$ cat src/rtl/npu_pkg.sv
// Shared types and constants for the NPU dot-product sequencer.
package npu_pkg;

    typedef enum logic [1:0] {
        IDLE  = 2'd0,
        ISSUE = 2'd1,
        DRAIN = 2'd2,
        DONE  = 2'd3
    } npu_state_e;

    localparam int unsigned RD_LAT     = 1;
    localparam int unsigned DSP_LAT    = 2;
    localparam int unsigned DSP_OUT_W  = 37;
    localparam int unsigned OPND_W     = 18;
    localparam int unsigned PAIR_W     = 2 * OPND_W;
    localparam int unsigned PIPE_DEPTH = RD_LAT + DSP_LAT;
    localparam int unsigned ACC_MAX_W  = 64;

    // One buffer word: element 2k in the low lane, element 2k+1 in the high lane.
    typedef struct packed {
        logic [OPND_W-1:0] hi;
        logic [OPND_W-1:0] lo;
    } opnd_pair_t;

    // Sign-extend a DSP result to the widest supported accumulator; callers narrow to ACC_W.
    function automatic logic [ACC_MAX_W-1:0] sext_dsp(input logic [DSP_OUT_W-1:0] x);
        return {{(ACC_MAX_W - DSP_OUT_W){x[DSP_OUT_W-1]}}, x};
    endfunction

endpackage

$ cat src/rtl/npu_valid_pipe.sv
// Tracks which cycles carry live read data / DSP results, plus the odd-length upper-lane mask.
module npu_valid_pipe #(
    parameter int unsigned DEPTH = 3
) (
    input  logic             clk,
    input  logic             reset_n,
    input  logic             in_valid,
    input  logic             in_mask,
    output logic [DEPTH-1:0] valid,
    output logic             head_mask
);

    // Stage 0 is the read-data cycle; the mask is only consumed there.
    always_ff @(posedge clk or negedge reset_n) begin
        if (!reset_n) begin
            valid     <= '0;
            head_mask <= 1'b0;
        end else begin
            valid     <= DEPTH'({valid, in_valid});
            head_mask <= in_valid & in_mask;
        end
    end

endmodule

$ cat src/rtl/npu_dot_seq.sv
// Streams a signed 18-bit dot product through one dual-lane multiply-add DSP and
// returns the accumulated result over a valid/ready handshake.
module npu_dot_seq
    import npu_pkg::*;
#(
    parameter int unsigned ADDR_W = 5,
    parameter int unsigned ACC_W  = 48   // 37..64
) (
    input  logic                 clk,
    input  logic                 reset_n,
    input  logic                 start,
    input  logic [ADDR_W+1:0]    len,
    output logic                 busy,
    output logic                 a_rd_en,
    output logic [ADDR_W-1:0]    a_rd_addr,
    input  logic [PAIR_W-1:0]    a_rd_data,
    output logic                 b_rd_en,
    output logic [ADDR_W-1:0]    b_rd_addr,
    input  logic [PAIR_W-1:0]    b_rd_data,
    output logic [OPND_W-1:0]    dsp_a0,
    output logic [OPND_W-1:0]    dsp_b0,
    output logic [OPND_W-1:0]    dsp_a1,
    output logic [OPND_W-1:0]    dsp_b1,
    output logic                 dsp_ce,
    output logic                 dsp_reset,
    input  logic [DSP_OUT_W-1:0] dsp_dout,
    output logic [ACC_W-1:0]     res_data,
    output logic                 res_valid,
    input  logic                 res_ready
);

    localparam int unsigned LEN_W = ADDR_W + 2;

    npu_state_e             state;
    logic                   busy_q;
    logic                   rd_en_q;
    logic [ADDR_W-1:0]      rd_addr_q;
    logic [ADDR_W-1:0]      last_addr_q;
    logic                   n_odd_q;
    logic [ACC_W-1:0]       acc_q;

    logic [LEN_W-1:0]       pairs_c;
    logic [ADDR_W-1:0]      last_addr_c;
    logic                   odd_issue_c;
    logic [ACC_W-1:0]       acc_next_c;
    logic                   drain_done_c;
    logic [PIPE_DEPTH-1:0]  pipe_valid;
    logic                   head_mask;
    opnd_pair_t             a_pair;
    opnd_pair_t             b_pair;

    assign busy      = busy_q;
    assign dsp_ce    = busy_q;
    assign a_rd_en   = rd_en_q;
    assign b_rd_en   = rd_en_q;
    assign a_rd_addr = rd_addr_q;
    assign b_rd_addr = rd_addr_q;
    assign a_pair    = a_rd_data;
    assign b_pair    = b_rd_data;

    // Last pair address is ceil(N/2)-1; only meaningful for N > 0.
    assign pairs_c     = LEN_W'((len + LEN_W'(1)) >> 1);
    assign last_addr_c = ADDR_W'(pairs_c - LEN_W'(1));

    assign odd_issue_c  = rd_en_q & n_odd_q & (rd_addr_q == last_addr_q);
    assign drain_done_c = (pipe_valid[PIPE_DEPTH-2:0] == '0);

    npu_valid_pipe #(
        .DEPTH (PIPE_DEPTH)
    ) u_valid_pipe (
        .clk       (clk),
        .reset_n   (reset_n),
        .in_valid  (rd_en_q),
        .in_mask   (odd_issue_c),
        .valid     (pipe_valid),
        .head_mask (head_mask)
    );

    // Operands pass straight from the buffers to the DSP input register; idle cycles feed zeros.
    always_comb begin
        dsp_a0 = '0;
        dsp_b0 = '0;
        dsp_a1 = '0;
        dsp_b1 = '0;
        if (pipe_valid[0]) begin
            dsp_a0 = a_pair.lo;
            dsp_b0 = b_pair.lo;
            if (!head_mask) begin
                dsp_a1 = a_pair.hi;
                dsp_b1 = b_pair.hi;
            end
        end
    end

    // Accumulator input: the DSP output is only live in the last pipe stage.
    always_comb begin
        acc_next_c = acc_q;
        if (pipe_valid[PIPE_DEPTH-1]) begin
            acc_next_c = acc_q + ACC_W'(sext_dsp(dsp_dout));
        end
    end

    always_ff @(posedge clk or negedge reset_n) begin
        if (!reset_n) begin
            state       <= IDLE;
            busy_q      <= 1'b0;
            rd_en_q     <= 1'b0;
            rd_addr_q   <= '0;
            last_addr_q <= '0;
            n_odd_q     <= 1'b0;
            acc_q       <= '0;
            res_data    <= '0;
            res_valid   <= 1'b0;
            dsp_reset   <= 1'b1;
        end else begin
            dsp_reset <= 1'b0;
            acc_q     <= acc_next_c;
            case (state)
                IDLE: begin
                    if (start) begin
                        busy_q <= 1'b1;
                        if (len == '0) begin
                            res_data  <= '0;
                            res_valid <= 1'b1;
                            state     <= DONE;
                        end else begin
                            last_addr_q <= last_addr_c;
                            n_odd_q     <= len[0];
                            acc_q       <= '0;
                            rd_en_q     <= 1'b1;
                            rd_addr_q   <= '0;
                            state       <= ISSUE;
                        end
                    end
                end
                ISSUE: begin
                    if (rd_addr_q == last_addr_q) begin
                        rd_en_q   <= 1'b0;
                        rd_addr_q <= '0;
                        state     <= DRAIN;
                    end else begin
                        rd_addr_q <= rd_addr_q + ADDR_W'(1);
                    end
                end
                DRAIN: begin
                    // Final DSP result is added in the same edge that publishes the sum.
                    if (drain_done_c) begin
                        res_data  <= acc_next_c;
                        res_valid <= 1'b1;
                        state     <= DONE;
                    end
                end
                DONE: begin
                    if (res_ready) begin
                        res_valid <= 1'b0;
                        busy_q    <= 1'b0;
                        state     <= IDLE;
                    end
                end
                default: begin
                    state <= IDLE;
                end
            endcase
        end
    end

endmodule

$ cat config.mk
export PLATFORM = ihp-sg13g2
export DESIGN_NAME = npu_dot_seq
export DESIGN_NICKNAME = d
export VERILOG_FILES = /design/src/rtl/npu_pkg.sv /design/src/rtl/npu_valid_pipe.sv /design/src/rtl/npu_dot_seq.sv
export SDC_FILE = /design/constraint.sdc
export NUM_CORES = 1
export LEC_CHECK = 0
export ABC_AREA = 1
export BUFFER_PORTS_ARGS = -buffer_cell sg13g2_buf_2
export CAP_MARGIN = 10
export CORE_ASPECT_RATIO = 1.75
export CORE_MARGIN = 20
export CORE_UTILIZATION = 52
export CTS_CLUSTER_DIAMETER = 40
export DETAILED_ROUTE_END_ITERATION = 7
export PLACE_DENSITY = 0.76
export SLEW_MARGIN = 20
export SYNTH_ARGS = -nofsm -noshare
export SYNTH_HDL_FRONTEND = slang
export SYNTH_SLANG_ARGS = --single-unit
$ cat constraint.sdc
create_clock -name clk -period 5.4 [get_ports clk]
set_clock_uncertainty 0.15 [all_clocks]
set_input_delay 0.54 -clock clk [delete_from_list [all_inputs] [get_ports clk]]
set_output_delay 0.54 -clock clk [all_outputs]
set_load 0.05 [all_outputs]
# Yosys cells after proc, flatten, opt, wreduce, memory -nomap -nowiden

Cells that the tools add are included.

Add/subtract/negate cells: 4
Equality and inequality tests: 10
Muxes and demuxes: 35
Bitwise logic cells: 4
Reductions and logical operators: 14

Operator list:

| operator            | number |
|---|---|
| $mux 48             | 7 |
| $mux 18             | 6 |
| $pmux 48 s2         | 1 |
| $add 48x48->48      | 1 |
| $mux 5              | 3 |
| $ne 2x2->1 const B  | 6 |
| $reduce_and 4->1    | 3 |
| $mux 2              | 5 |
| $pmux 5 s2          | 1 |
| $reduce_and 3->1    | 3 |
| $mux 1              | 8 |
| $pmux 2 s4          | 1 |
| $logic_not 7->1     | 1 |
| $add 6x1->6 const B | 1 |
| $reduce_bool 2->1   | 3 |
| $add 5x1->5 const B | 1 |
| $eq 5x5->1          | 1 |
| $reduce_and 5->1    | 1 |
| $sub 5x1->5 const B | 1 |
| $eq 2x2->1 const B  | 2 |
| $logic_not 2->1     | 2 |
| $pmux 1 s2          | 2 |
| $and 1x1->1         | 3 |
| $pmux 1 s3          | 1 |
| other kinds (3)     | 3 |

Register bits: 117
Bits of input ports: 120
Output and inout port bits: 136
Word-level logic and storage cells: 79

# Depth between registers and ports, before layout

Gate-level depths: netlist of run 1.

Depth in word-level cells: 5
Gate-level depth with buffers: 37

# Hierarchy

A second synthesis of run 1 with hierarchy kept.

Cells, all modules: 1082
Area total of the unflattened synthesis: 13792.8 µm²

Modules (own cells, without submodules):

| module         | instances | cells an instance | area each (µm²) | seq. area each (µm²) |
|---|---|---|---|---|
| npu_dot_seq    | 1         | 1076              | 13578.7         | 5535.7 |
| npu_valid_pipe | 1         | 6                 | 214.1           | 196.0 |

# Worst setup path after synthesis of run 1

Ideal clock, no wire load.

Path kind: input -> register
From: input port dsp_dout[0]
To: register acc_q[45]
Library setup time: 0.118 ns
Arrival time: 2.594 ns
Data required time: 5.132 ns
Setup slack: 2.539 ns
Stages on the path: 34
Buffers on the path: 0
Cells stage by stage: nand2_2 -> o21ai_1 -> nand2_2 -> nand2_1 -> nand2_2 -> nand3_1 -> nand3_1 -> nand2b_1 -> nand3_1 -> nand2b_2 -> nand2_2 -> nand2_2 -> nand2_1 -> nand2_2 -> nand2_2 -> nand2_2 -> nand2_2 -> nand2_2 -> nand2_1 -> nand2_2 -> nand2_2 -> nand2_2 -> nand2_1 -> nand2_2 -> nand2_2 -> nand2_2 -> nand2_1 -> nand2_2 -> nand2_2 -> o21ai_1 -> nand3_1 -> a21oi_1 -> nand3b_1 -> and3_1

Word-level cells in the longest chain between the ends: 5

Ends and longest elaborated chain:

| what                 | RTL line           | RTL |
|---|---|---|
| from (decl)          | npu_dot_seq.sv:26  | `input logic [DSP_OUT_W-1:0] dsp_dout,` |
| $add 48x48->48 *     | npu_dot_seq.sv:99  | `acc_next_c = acc_q + ACC_W'(sext_dsp(dsp_dout));` |
| $mux 48 *            | npu_dot_seq.sv:98  | `if (pipe_valid[PIPE_DEPTH-1]) begin` |
| $mux 48              | npu_dot_seq.sv:122 | `if (len == '0) begin` |
| $mux 48              | npu_dot_seq.sv:120 | `if (start) begin` |
| $mux 48 *            | npu_dot_seq.sv:118 | `case (state)` |
| to (signal assigned) | npu_dot_seq.sv:117 | `acc_q <= acc_next_c;` |
| to (decl)            | npu_dot_seq.sv:40  | `logic [ACC_W-1:0] acc_q;` |

Mark *: on every way between the ends. The rest lies on a longest branch, timed or not.
A chain may end at the register's enable or synchronous reset.

# Worst setup path after layout of run 1

From: input port dsp_dout[0]
To: register res_data[41]

Word-level cells in the longest chain between the ends: 4

Ends and longest elaborated chain:

| what                 | RTL line           | RTL |
|---|---|---|
| $add 48x48->48       | npu_dot_seq.sv:99  |  |
| $mux 48              | npu_dot_seq.sv:98  |  |
| $mux 48              | npu_dot_seq.sv:147 | `if (drain_done_c) begin` |
| $pmux 48 s2          | npu_dot_seq.sv:118 |  |
| to (signal assigned) | npu_dot_seq.sv:148 | `res_data <= acc_next_c;` |
| to (decl)            | npu_dot_seq.sv:27  | `output logic [ACC_W-1:0] res_data,` |

No other way between the ends. The select of a mux whose other input is x is not followed.

==> metrics.csv, run 1 <==
stage,metric,value,unit
synthesis,Yosys reg bits,117,
cells_and_area,design area,17720,sq um
floorplanning,Die Y,255.3,um
timing,Fmax,0.3362,GHz
setup_path,R2R Setup Slk,2.43,ns
floorplanning,total core area,25910,sq um
synthesis,XOR/XNOR Fraction of Synth Area,5.058,%
detailed_routing,drt wl/cell,23.82,um
flow_run,Max-Cap Viols,0,
global_routing,largest net degree at the start of global routing,17,
timing,max-fanout violation count,1,
hold_path,HP Start,u_valid_pipe.valid[1]$_DFF_PN0_,
setup_path,FF-to-FF path depth,35,
floorplanning,# rows,56,
synthesis,dominant synthesized flop cell,dfrbpq_1,
clock_network,# hold bufs at CTS,0,
timing,Pins Over Slew Limit,0,
place,dpl ws,2.119,ns
detailed_routing,post-route ant nets,0,
cells_and_area,"Area growth, synth to finish",28.65,%
global_routing,GRT Util Overall,10.84,%
floorplanning,Die W,163.0,um
detailed_routing,vias per cell,5.406,
cells_and_area,most frequent cells in the layout,"buf_2, nand2_1, inv_1, nor2_1, dfrbpq_1",
global_routing,total grt overflow,0,
power,Peak VDD IR,6.066,mV
hold_path,Hold Path Stages,0,
clock_network,"Reg clk slew, reported paths",0.02,ns
setup_path,crit end category,flip-flop,
synthesis,Gate Count Post-Synth,1080,
clock_network,Clock Tree Buf Depth,3,
timing,crit path time final,2.975,ns
global_routing,vias in the first global route,7380,
detailed_routing,final wirelength,33.83,mm
timing,period utilisation layout,55.09,%
global_routing,initial antenna violation count,0,
global_routing,first-pass GRT wire length,50.99,mm
synthesis,Syn Area/Cell,12.75,sq um
setup_path,WP data arrival,3.06,ns
setup_path,Crit Path Max Fanout,3,
clock_network,Post-CTS Resized,0,
clock_network,root buf cell,buf_8,
synthesis,"Distinct cells, synth",32,
power,pwr dens,301.6,nW/um^2
timing,WHS,0.05160,ns
timing,Max-slew headroom,89.79,%
setup_path,crit-path max cell delay,0.19,ns
cells_and_area,share of layout cells above drive strength 1,25.49,%
setup_path,reg2reg end,res_data[41]$_DFFE_PN0P_,
cells_and_area,Nets,1531,
synthesis,post-synthesis mux area share,0,%
timing,Final Hold Viols,0,
cells_and_area,diode count,0,
detailed_routing,vias,7676,
clock_network,number of CTS-inserted buffers,49,
cells_and_area,Layout Cells excl Fill,1420,
setup_path,CP Class,in -> reg,
synthesis,Synth warnings,1,
synthesis,Compound-Gate Fraction of Synth Area,11.91,%
detailed_routing,drt drc,0,
hold_path,Hold Path End,u_valid_pipe.valid[2]$_DFF_PN0_,
synthesis,Mapped Nets,1200,
floorplanning,I/O pin total,256,
setup_path,Startpoint Class,primary input,
detailed_routing,drt first pass iters,5,
place,port bufs,255,
cells_and_area,"commonest non-fill, non-tap cell in the layout",buf_2,
outcome,failing checks,max-fanout violations,
place,GP Congestion,0.6604,
synthesis,sequential fraction of the synthesis area,41.61,%
floorplanning,initial cell density of the core,53.17,%
floorplanning,tapcell count,0,
power,Leakage,0.6277,uW
setup_path,CP Data Required Time,5.48,ns
floorplanning,Die ar.,41620,sq um
place,HPWL after DPL,28.05,mm
timing,RSZ-0062 raised after global routing,no,
setup_path,Critical Path Most Common Cell,nand2_2,
timing,Final setup viols,0,
clock_network,clk sinks,117,
clock_network,CTS tree,done,
clock_network,H-tree levels,5,
synthesis,largest family of logic cells by synthesized area,simple AND/OR/NAND/NOR gates,
hold_path,Worst Hold Class,reg -> reg,
synthesis,simple-gate share of the synthesized area,32.21,%
timing,final setup TNS,0,ns
outcome,status,"complete, but fails checks",
synthesis,Post-Syn Area,13770,sq um
setup_path,reg-to-reg startpoint,acc_q[0]$_DFF_PN0_,
place,Placed Area,16160,sq um
timing,"Worst Setup Slack, final",2.425,ns
setup_path,CP max stage cell,o21ai_1,
clock_network,post-CTS setup buffers,0,
timing,Slew @ Worst Pin,0.2561,ns
place,cell count after placement,1360,
detailed_routing,1st-iter DRT viols,416,
clock_network,Worst-Skew Late Latency,0.37,ns
-- where the power goes --
group	total [uW]	switching, uW	internal (uW)
sequential	1840	157	1680
combinational	2280	1540	740
clock	1230	347	882
-- registers in the layout, indices dropped and copies added, names as in the netlist --
signal	cells
a_rd_addr	5
u_valid_pipe.valid	3
a_rd_en	1
n_odd_q	1
acc_q	48
res_valid	1
last_addr_q	5
u_valid_pipe.head_mask	1
res_data	48
dsp_reset	1
state	2
busy	1
-- worst max-delay path: cells and delay by family --
family	cells	cell delay, ns
AOI/OAI and AO/OA	4	0.49
buffers and inverters	1	0.06
and+or+nand+nor	31	1.98
-- stage by stage --
stage	util, %	total power [uW]
2_1_floorplan	-	3507
3_3_place_gp	62.36	4073
3_5_place_dp	62.36	4111
4_1_cts	68.40	5359
5_1_grt	68.40	5658
6_report	68.40	5345
-- synth_stat cells (3+ instances only) --
| master | n | area, sq um |
|---|---|---|
| nand3_1 | 35 | 317.5 |
| or2_1 | 4 | 36.29 |
| nor3_1 | 8 | 72.58 |
| a221oi_1 | 3 | 43.55 |
| o21ai_1 | 104 | 943.5 |
| a21oi_1 | 59 | 535.2 |
| inv_1 | 150 | 816.5 |
| a21o_1 | 3 | 38.10 |
| nand2_2 | 47 | 511.7 |
| buf_1 | 34 | 246.8 |
| xor2_1 | 19 | 275.8 |
| nor2b_1 | 53 | 480.8 |
| buf_8 | 6 | 141.5 |
| xnor2_1 | 29 | 420.9 |
| nand2_1 | 209 | 1517 |
| nand2b_1 | 22 | 199.6 |
| dfrbpq_1 | 117 | 5732 |
| and2_1 | 8 | 72.58 |
| and3_1 | 7 | 88.91 |
| a22oi_1 | 6 | 65.09 |
| nor2_1 | 138 | 1002 |
| or2_2 | 4 | 43.55 |
-- area by class of cell --
cell class,instances,area [sq um]
fillers,1341,8188
tie cells,1,7.258
flip-flops and latches,117,5732
repair buffers,322,2800
multi-input cells,767,6773
clock buffers,49,1504
clock inverters,11,59.88
inverters,153,845.5
-- how the worst max path moves through the flow --
| stage | startpoint | to | slack [ns] | depth (start not counted) |
|---|---|---|---|---|
| 2_1_floorplan | dsp_dout[0] | acc_q[45]$_DFF_PN0_ | 2.54 | 34 |
| 3_3_place_gp | dsp_dout[0] | res_data[41]$_DFFE_PN0P_ | 2.19 | 36 |
| 3_5_place_dp | dsp_dout[0] | res_data[41]$_DFFE_PN0P_ | 2.12 | 36 |
| 4_1_cts | acc_q[0]$_DFF_PN0_ | acc_q[44]$_DFF_PN0_ | 2.48 | 34 |
| 5_1_grt | acc_q[0]$_DFF_PN0_ | res_data[45]$_DFFE_PN0P_ | 2.16 | 35 |
| 6_report | dsp_dout[0] | res_data[41]$_DFFE_PN0P_ | 2.43 | 36 |
-- routing by layer --
| metal | global-route usage [%] | wire length, um | vias to the layer above |
|---|---|---|---|
| Metal1 | - | - | 4119 |
| Metal2 | 27.69 | 17420 | 3397 |
| Metal3 | 16.78 | 15410 | 160 |
| Metal4 | 0.05417 | 998 | 0 |
| Metal5 | 0 | 0 | - |
-- cell families after synthesis --
family	after synthesis
simple gates	543
buf+inv	195
compound gates	176
flops	117
xor+xnor	48
other cells	1
Power figures use the tool's default switching activity.
==> run 2: changes to the inputs <==
ABC_AREA = 0   (was 1)
CORE_UTILIZATION = 49   (was 52)
PLACE_DENSITY = 0.75   (was 0.76)
clock period = 2.73 ns   (was 5.4 ns; I/O delays follow)
==> run 2 against run 1 <==
  * The run still ends with max-fanout violations unresolved
  * Critical path depth fell by 21
  * Global-route usage fell by 0.12 points
  * Register-to-register slack got worse by 2.2 ns
  * Non-clock buffer count rose by 21
  * Highest routed layer unchanged
  * Flip-flop and latch count did not move
==> metrics.csv, run 2 <==
stage,metric,value,unit,change
outcome,status,"complete, but fails checks",,
outcome,failing checks,max-fanout violations,,
floorplanning,tapcell count,0,,unchanged
power,pwr dens,560.4,nW/um^2,+86%
timing,Slew @ Worst Pin,0.3318,ns,+0.07572 ns
cells_and_area,Filler cells,1562,,+16%
flow_run,Max-Cap Viols,0,,unchanged
place,cell count after placement,1285,,-5.5%
detailed_routing,post-route ant nets,0,,unchanged
power,Peak VDD IR,5.956,mV,-1.8%
floorplanning,initial cell density of the core,50.45,%,-2.7 points
synthesis,Synth area leader,dfrbpq_1,,
synthesis,Gate Count Post-Synth,1056,,-2.2%
timing,Final setup viols,0,,unchanged
place,HPWL after DPL,30.59,mm,+9.0%
global_routing,total grt overflow,0,,unchanged
synthesis,Post-Syn Area,14690,sq um,+6.6%
detailed_routing,drt first pass iters,4,,-1
detailed_routing,1st-iter DRT viols,578,,+39%
cells_and_area,most frequent cells in the layout,"buf_2, nand2_1, dfrbpq_1, o21ai_1, nor2_1",,
timing,crit path time final,2.542,ns,
detailed_routing,vias,8040,,+4.7%
floorplanning,I/O pin total,256,,unchanged
clock_network,H-tree levels,5,,unchanged
detailed_routing,final wirelength,37.80,mm,+12%
cells_and_area,"Area growth, synth to finish",24.65,%,
timing,Pins Over Slew Limit,0,,unchanged
synthesis,sequential fraction of the synthesis area,39.02,%,-2.6 points
clock_network,root buf cell,buf_8,,
synthesis,"Distinct cells, synth",35,,+9.4%
timing,Final Hold Viols,0,,unchanged
clock_network,CTS tree,done,,
timing,Max-slew headroom,86.77,%,-3.0 points
floorplanning,# rows,59,,+5.4%
cells_and_area,"Core Util, Final",62.89,%,-5.5 points
place,Placed Area,16630,sq um,+2.9%
clock_network,Worst-Skew Late Latency,0.37,ns,about the same
cells_and_area,diode count,0,,unchanged
synthesis,most frequent cells after synthesis,"nand2_1, dfrbpq_1, o21ai_1",,
hold_path,Worst Hold Class,in -> reg,,
setup_path,Startpoint Class,flip-flop,,
place,GP Congestion,0.6410,,-2.9%
clock_network,clk sinks,117,,unchanged
setup_path,WP data arrival,2.62,ns,-0.44 ns
cells_and_area,Nets,1465,,-4.3%
floorplanning,total core area,29120,sq um,+12%
setup_path,CP Data Required Time,2.81,ns,-2.67 ns
clock_network,number of CTS-inserted buffers,49,,unchanged
detailed_routing,drt drc,0,,unchanged
place,port bufs,255,,unchanged
synthesis,Synth warnings,1,,unchanged
timing,Fmax,0.3934,GHz,
cells_and_area,design area,18310,sq um,+3.3%
cells_and_area,"commonest non-fill, non-tap cell in the layout",buf_2,,
synthesis,Mapped Nets,1176,,-2.0%
floorplanning,Die ar.,45980,sq um,+10%
synthesis,Yosys reg bits,117,,unchanged
setup_path,Crit Path Max Fanout,6,,+3
floorplanning,Die W,170.9,um,+4.8%
cells_and_area,Layout Cells excl Fill,1354,,-4.6%
clock_network,Clock Tree Buf Depth,3,,unchanged
detailed_routing,drt wl/cell,27.92,um,+17%
synthesis,Syn Area/Cell,13.91,sq um,+9.1%
cells_and_area,biggest regs,"acc_q: 48 flops, res_data: 48 flops",,
synthesis,top-count cell post-synth,nand2_1,,
global_routing,GRT Util Overall,10.72,%,-0.12 points
detailed_routing,vias per cell,5.938,,+9.8%
floorplanning,Die Y,269.0,um,+5.4%
global_routing,initial antenna violation count,0,,unchanged
synthesis,Synth area leaders,"dfrbpq_1, o21ai_1, xnor2_1, and2_1, nand2_1",,
synthesis,Yosys top cell area share,39.02,%,-2.6 points
setup_path,CP Class,reg -> reg,,
detailed_routing,wire length on Metal3,15.62,mm,+1.4%
timing,max-fanout violation count,1,,unchanged
clock_network,"Reg clk slew, reported paths",0.02,ns,about the same
power,Leakage,0.7927,uW,+26%
global_routing,first-pass GRT wire length,54.96,mm,+7.8%
cells_and_area,share of layout cells above drive strength 1,23.78,%,-1.7 points
place,dpl ws,0.1007,ns,-2.019 ns
timing,"Worst Setup Slack, final",0.1881,ns,-2.237 ns
synthesis,dominant synthesized flop cell,dfrbpq_1,,
detailed_routing,Metal4 WL post-DR,1.915,mm,+92%
timing,period utilisation layout,93.11,%,
detailed_routing,WL Metal2,20.26,mm,+16%
global_routing,vias in the first global route,7460,,+1.1%
setup_path,crit end category,flip-flop,,
global_routing,largest net degree at the start of global routing,17,,unchanged
==> run 2: cell types whose count changed in the layout (fill, tap and decap cells not counted), sizes merged, moves of 12 or more <==
| cell | previous run | this run |
|---|---|---|
| nor3 | 8 | 21 |
| nor4 | 2 | 20 |
| a221oi | 3 | 18 |
| nor2 | 140 | 110 |
| buf | 371 | 387 |
| xnor2 | 29 | 63 |
| nor2b | 53 | 12 |
| and2 | 8 | 100 |
| inv | 164 | 52 |
| nand2 | 256 | 123 |
| xor2 | 19 | 42 |
| a21o | 3 | 15 |
==> run 2: cell families (layout without fill, tap and decap cells) <==
group / count (synthesis) / after routing / synth area share [%]
and+or+nand+nor: 468 / 468 / 27.30
AOI/OAI and AO/OA: 213 / 213 / 14.47
buffers and inverters: 146 / 444 / 8.041
DFF: 117 / 117 / 39.02
xor gates and xnor gates: 105 / 105 / 10.38
muxes: 6 / 6 / 0.7411
other: 1 / 1 / 0.04941
==> run 2: path summary, 6_finish.rpt <==
path	from	endpoint	slack, ns	depth (start not counted)
max in group asynchronous	reset_n	a_rd_en$_DFFE_PN0P_	1.62	4
worst max-delay path	acc_q[12]$_DFF_PN0_	res_data[45]$_DFFE_PN0P_	0.19	15
worst min register to register	u_valid_pipe.valid[1]$_DFF_PN0_	u_valid_pipe.valid[2]$_DFF_PN0_	0.06	0
worst min-delay path	len[2]	last_addr_q[1]$_DFFE_PN0P_	0.04	4
worst max register to register	acc_q[12]$_DFF_PN0_	res_data[45]$_DFFE_PN0P_	0.19	15
min in group asynchronous	reset_n	res_data[10]$_DFFE_PN0P_	0.05	1
==> run 2: area by class of cell <==
| type | count | area [sq um] | area share (%) |
|---|---|---|---|
| tie | 1 | 7.258 | 0.03964 |
| sequential | 117 | 5732 | 31.30 |
| timing repair buffer | 343 | 3014 | 16.46 |
| inverter | 41 | 225.0 | 1.229 |
| clock inverter | 11 | 59.88 | 0.3270 |
| clock buffer | 49 | 1504 | 8.214 |
| multi-input combinational | 792 | 7769 | 42.43 |
==> run 2: routing by layer <==
layer / global-route usage (%) / vias to the layer above / share of wire, %
Metal5: 0 / - / 0
Metal2: 29.11 / 3619 / 54
Metal4: 0.4481 / 0 / 5.1
Metal3: 14.86 / 272 / 41
Metal1: - / 4149 / -
==> run 2: per-stage QoR <==
stage / hold slack (ns) / setup TNS, ns / total power [uW]
after global placement: 0.05207 / 0 / 7700
after detailed placement: 0.04685 / 0 / 7774
final: 0.03613 / 0 / 10260
after floorplan: 0.04304 / 0 / 6789
after global routing: 0.02066 / -0.01155 / 10790
after CTS: 0.01465 / 0 / 10280
==> run 2: power by group <==
| part | total, uW | switching (uW) | internal (uW) |
|---|---|---|---|
| clock network | 2450 | 709 | 1750 |
| logic | 4000 | 2590 | 1410 |
| registers | 3810 | 480 | 3330 |
| total | 10300 | 3770 | 6490 |
==> run 2: timing repair <==
item	4_1_cts	5_1_grt
hold endpoints to repair	5	0
hold buffers	5	0
setup buffers	0	4
setup endpoints to repair	0	3
gates resized for setup	0	0
==> run 2: critical path, cell delays in order, from the launching register on <==
cell and delay, ns:
dfrbpq_1 0.19, and2_1 0.10, nor4_1 0.27, nand3_1 0.13, buf_2 0.11, nor4_2 0.16
nor4_2 0.09, a221oi_1 0.16, a221oi_1 0.15, a221oi_1 0.18, buf_1 0.17, buf_2 0.13
or4_1 0.09, a21oi_1 0.07, xnor2_1 0.13, o21ai_1 0.11
==> run 3: changes to the inputs <==
--- a/config.mk
+++ b/config.mk
@@ -14,5 +14,5 @@
 export CTS_CLUSTER_DIAMETER = 40
 export DETAILED_ROUTE_END_ITERATION = 7
-export PLACE_DENSITY = 0.75
+export PLACE_DENSITY = 0.82
 export SLEW_MARGIN = 20
 export SYNTH_ARGS = -nofsm -noshare
==> constraint.sdc (replaced) <==
create_clock -name clk -period 2.73 [get_ports clk]
set_clock_uncertainty 0.15 [all_clocks]
set_input_delay 0.546 -clock clk [delete_from_list [all_inputs] [get_ports clk]]
set_output_delay 0.546 -clock clk [all_outputs]
set_load 0.05 [all_outputs]
==> run 3 against run 2 <==
  * Power is 0.45% higher
  * Wire length is 0.20% lower
  * Critical path depth is 1 lower
  * Flip-flop and latch count stayed put
  * Critical path type unchanged
  * Final cell count is 0.37% higher
  * Register-to-register slack better by 0.06 ns
  * The run still ends with max-fanout violations unresolved
  * Count of clock-buffer cells in the layout stayed put
  * Via count is 1.3% higher
  * Largest power group unchanged
  * Sequential power hardly changed
  * Setup slack better by 0.065 ns
  * Highest routed layer is now Metal5
  * Non-clock buffer count is 5 higher
  * Core utilization hardly changed
==> metrics.csv, run 3 (same netlist as run 2, synthesis figures left out) <==
stage,metric,value,unit,change
outcome,status,"complete, but fails checks",,
outcome,failing checks,max-fanout violations,,
power,Leakage,0.7932,uW,about the same
setup_path,R2R Setup Slk,0.25,ns,+0.06 ns
floorplanning,# rows,59,,unchanged
detailed_routing,1st-iter DRT viols,586,,+1.4%
setup_path,Critical Path Most Common Cell,nor4_1,,
timing,crit path time final,2.477,ns,-0.06455 ns
setup_path,WP depth,14,,-1
place,dpl ws,-0.09981,ns,-0.2005 ns
detailed_routing,drt first pass iters,5,,+1
setup_path,Crit Path Max Fanout,5,,-1
clock_network,# hold bufs at CTS,0,,-5
setup_path,reg2reg end,res_data[34]$_DFFE_PN0P_,,
setup_path,CP Cell Sequence,"nand2_1, a221oi_1, buf_1, and3_1, nor4_1, nor4_2, nor4_1, buf_1, nor4_1, nor3_1, a21oi_1, mux2_1, xor2_1, o21ai_1",,
cells_and_area,biggest regs,"acc_q: 48 flops, res_data: 48 flops",,
floorplanning,Die ar.,45980,sq um,unchanged
clock_network,number of CTS-inserted buffers,49,,unchanged
floorplanning,Die W,170.9,um,unchanged
cells_and_area,Filler cells,1570,,+0.51%
setup_path,reg-to-reg startpoint,acc_q[0]$_DFF_PN0_,,
setup_path,WP buf/inv,2,,-1
hold_path,Hold Path Stages,0,,-4
floorplanning,I/O pin total,256,,unchanged
setup_path,"CP delay by family, top",simple AND/OR/NAND/NOR gates,,
flow_run,Max-Cap Viols,0,,unchanged
floorplanning,total core area,29120,sq um,unchanged
timing,Fmax,0.4037,GHz,+2.6%
cells_and_area,"Area growth, synth to finish",24.70,%,about the same
timing,period utilisation layout,90.75,%,-2.4 points
timing,Slew @ Worst Pin,0.3466,ns,+0.01481 ns
detailed_routing,drt wl/cell,27.76,um,-0.57%
global_routing,first-pass GRT wire length,55.17,mm,+0.38%
clock_network,Post-CTS Resized,0,,unchanged
clock_network,"Reg clk slew, reported paths",0.03,ns,about the same
clock_network,Worst-Skew Late Latency,0.37,ns,about the same
timing,Final setup viols,0,,unchanged
power,Peak VDD IR,10.04,mV,+69%
clock_network,post-CTS setup buffers,0,,unchanged
power,"Power, Total",10310,uW,+0.45%
global_routing,total grt overflow,0,,unchanged
clock_network,CTS tree,done,,
cells_and_area,most frequent cells in the layout,"buf_2, nand2_1, dfrbpq_1, o21ai_1, nor2_1",,
setup_path,CP Data Required Time,2.81,ns,about the same
detailed_routing,vias per cell,5.992,,+0.91%
setup_path,crit end category,flip-flop,,
power,pwr dens,562.7,nW/um^2,+0.41%
clock_network,H-tree levels,5,,unchanged
detailed_routing,final wirelength,37.72,mm,-0.20%
place,cell count after placement,1299,,+1.1%
timing,Pins Over Slew Limit,0,,unchanged
hold_path,HP Start,u_valid_pipe.valid[1]$_DFF_PN0_,,
timing,Final Hold Viols,0,,unchanged
global_routing,initial antenna violation count,0,,unchanged
floorplanning,initial cell density of the core,50.45,%,unchanged
cells_and_area,share of layout cells above drive strength 1,24.14,%,+0.35 points
timing,RSZ-0062 raised after global routing,no,,
timing,Max-slew headroom,86.18,%,-0.59 points
clock_network,root buf cell,buf_8,,
global_routing,vias in the first global route,7526,,+0.88%
setup_path,WP data arrival,2.55,ns,-0.07 ns
clock_network,clk sinks,117,,unchanged
global_routing,GRT Util Overall,10.70,%,-0.019 points
cells_and_area,"Core Util, Final",62.91,%,about the same
timing,max-fanout violation count,1,,unchanged
timing,"Worst Setup Slack, final",0.2526,ns,+0.06455 ns
cells_and_area,"commonest non-fill, non-tap cell in the layout",buf_2,,
detailed_routing,drt drc,0,,unchanged
setup_path,Startpoint Class,flip-flop,,
place,port bufs,255,,unchanged
setup_path,crit-path max cell delay,0.24,ns,-0.03 ns
cells_and_area,Nets,1470,,+0.34%
cells_and_area,diode count,0,,unchanged
hold_path,Worst Hold Class,reg -> reg,,
floorplanning,Die Y,269.0,um,unchanged
detailed_routing,vias,8143,,+1.3%
setup_path,CP max stage cell,a221oi_1,,
setup_path,CP Class,reg -> reg,,
place,HPWL after DPL,30.60,mm,about the same
place,GP Congestion,0.6434,,+0.37%
hold_path,Hold Path End,u_valid_pipe.valid[2]$_DFF_PN0_,,
detailed_routing,post-route ant nets,0,,unchanged
global_routing,largest net degree at the start of global routing,17,,unchanged
floorplanning,tapcell count,0,,unchanged
clock_network,Clock Tree Buf Depth,3,,unchanged
cells_and_area,Layout Cells excl Fill,1359,,+0.37%
setup_path,FF-to-FF path depth,14,,-1
-- run 3: final cells by class --
cell class                      instances  area [sq um]  area share, %
Multi-Input combinational cell        792          7769          42.41
Tie cell                                1         7.258        0.03962
Inverter                               41         225.0          1.228
Clock inverter                         11         59.88         0.3269
Timing Repair Buffer                  348          3021          16.49
Sequential cell                       117          5732          31.29
Clock buffer                           49          1504          8.211
-- run 3: per-layer routing --
layer   vias to the layer above  share of wire, %  global-route usage [%]  wire length [um]
Metal1                     4154                 -                       -                 -
Metal2                     3663                54                   29.14             20320
Metal3                      324                41                   14.86             15520
Metal4                        2               5.0                  0.3312              1872
Metal5                        -             0.019                       0                 7
-- run 3: worst max path at each step --
stage	from	to	slack, ns
2_1_floorplan	dsp_dout[10]	res_data[36]$_DFFE_PN0P_	0.18
3_3_place_gp	dsp_dout[0]	res_data[42]$_DFFE_PN0P_	-0.04
3_5_place_dp	dsp_dout[0]	res_data[42]$_DFFE_PN0P_	-0.1
4_1_cts	acc_q[0]$_DFF_PN0_	res_data[42]$_DFFE_PN0P_	0.26
5_1_grt	acc_q[0]$_DFF_PN0_	res_data[38]$_DFFE_PN0P_	0.02
6_report	acc_q[0]$_DFF_PN0_	res_data[34]$_DFFE_PN0P_	0.25
-- run 3: metrics by stage --
step / hold WS, ns / instance area (sq um) / TNS [ns]
5_1_grt: 0.05926 / 18320 / 0
6_report: 0.05015 / 18320 / 0
4_1_cts: 0.05165 / 18320 / 0
3_5_place_dp: 0.04582 / 16750 / -0.7176
3_3_place_gp: 0.04579 / 16750 / -0.1602
2_1_floorplan: 0.04304 / 14690 / 0
-- run 3: report_power, final --
group	internal, uW	switching, uW
Clock	1750	715
Sequential	3330	478
Combinational	1430	2610
Total	6500	3800
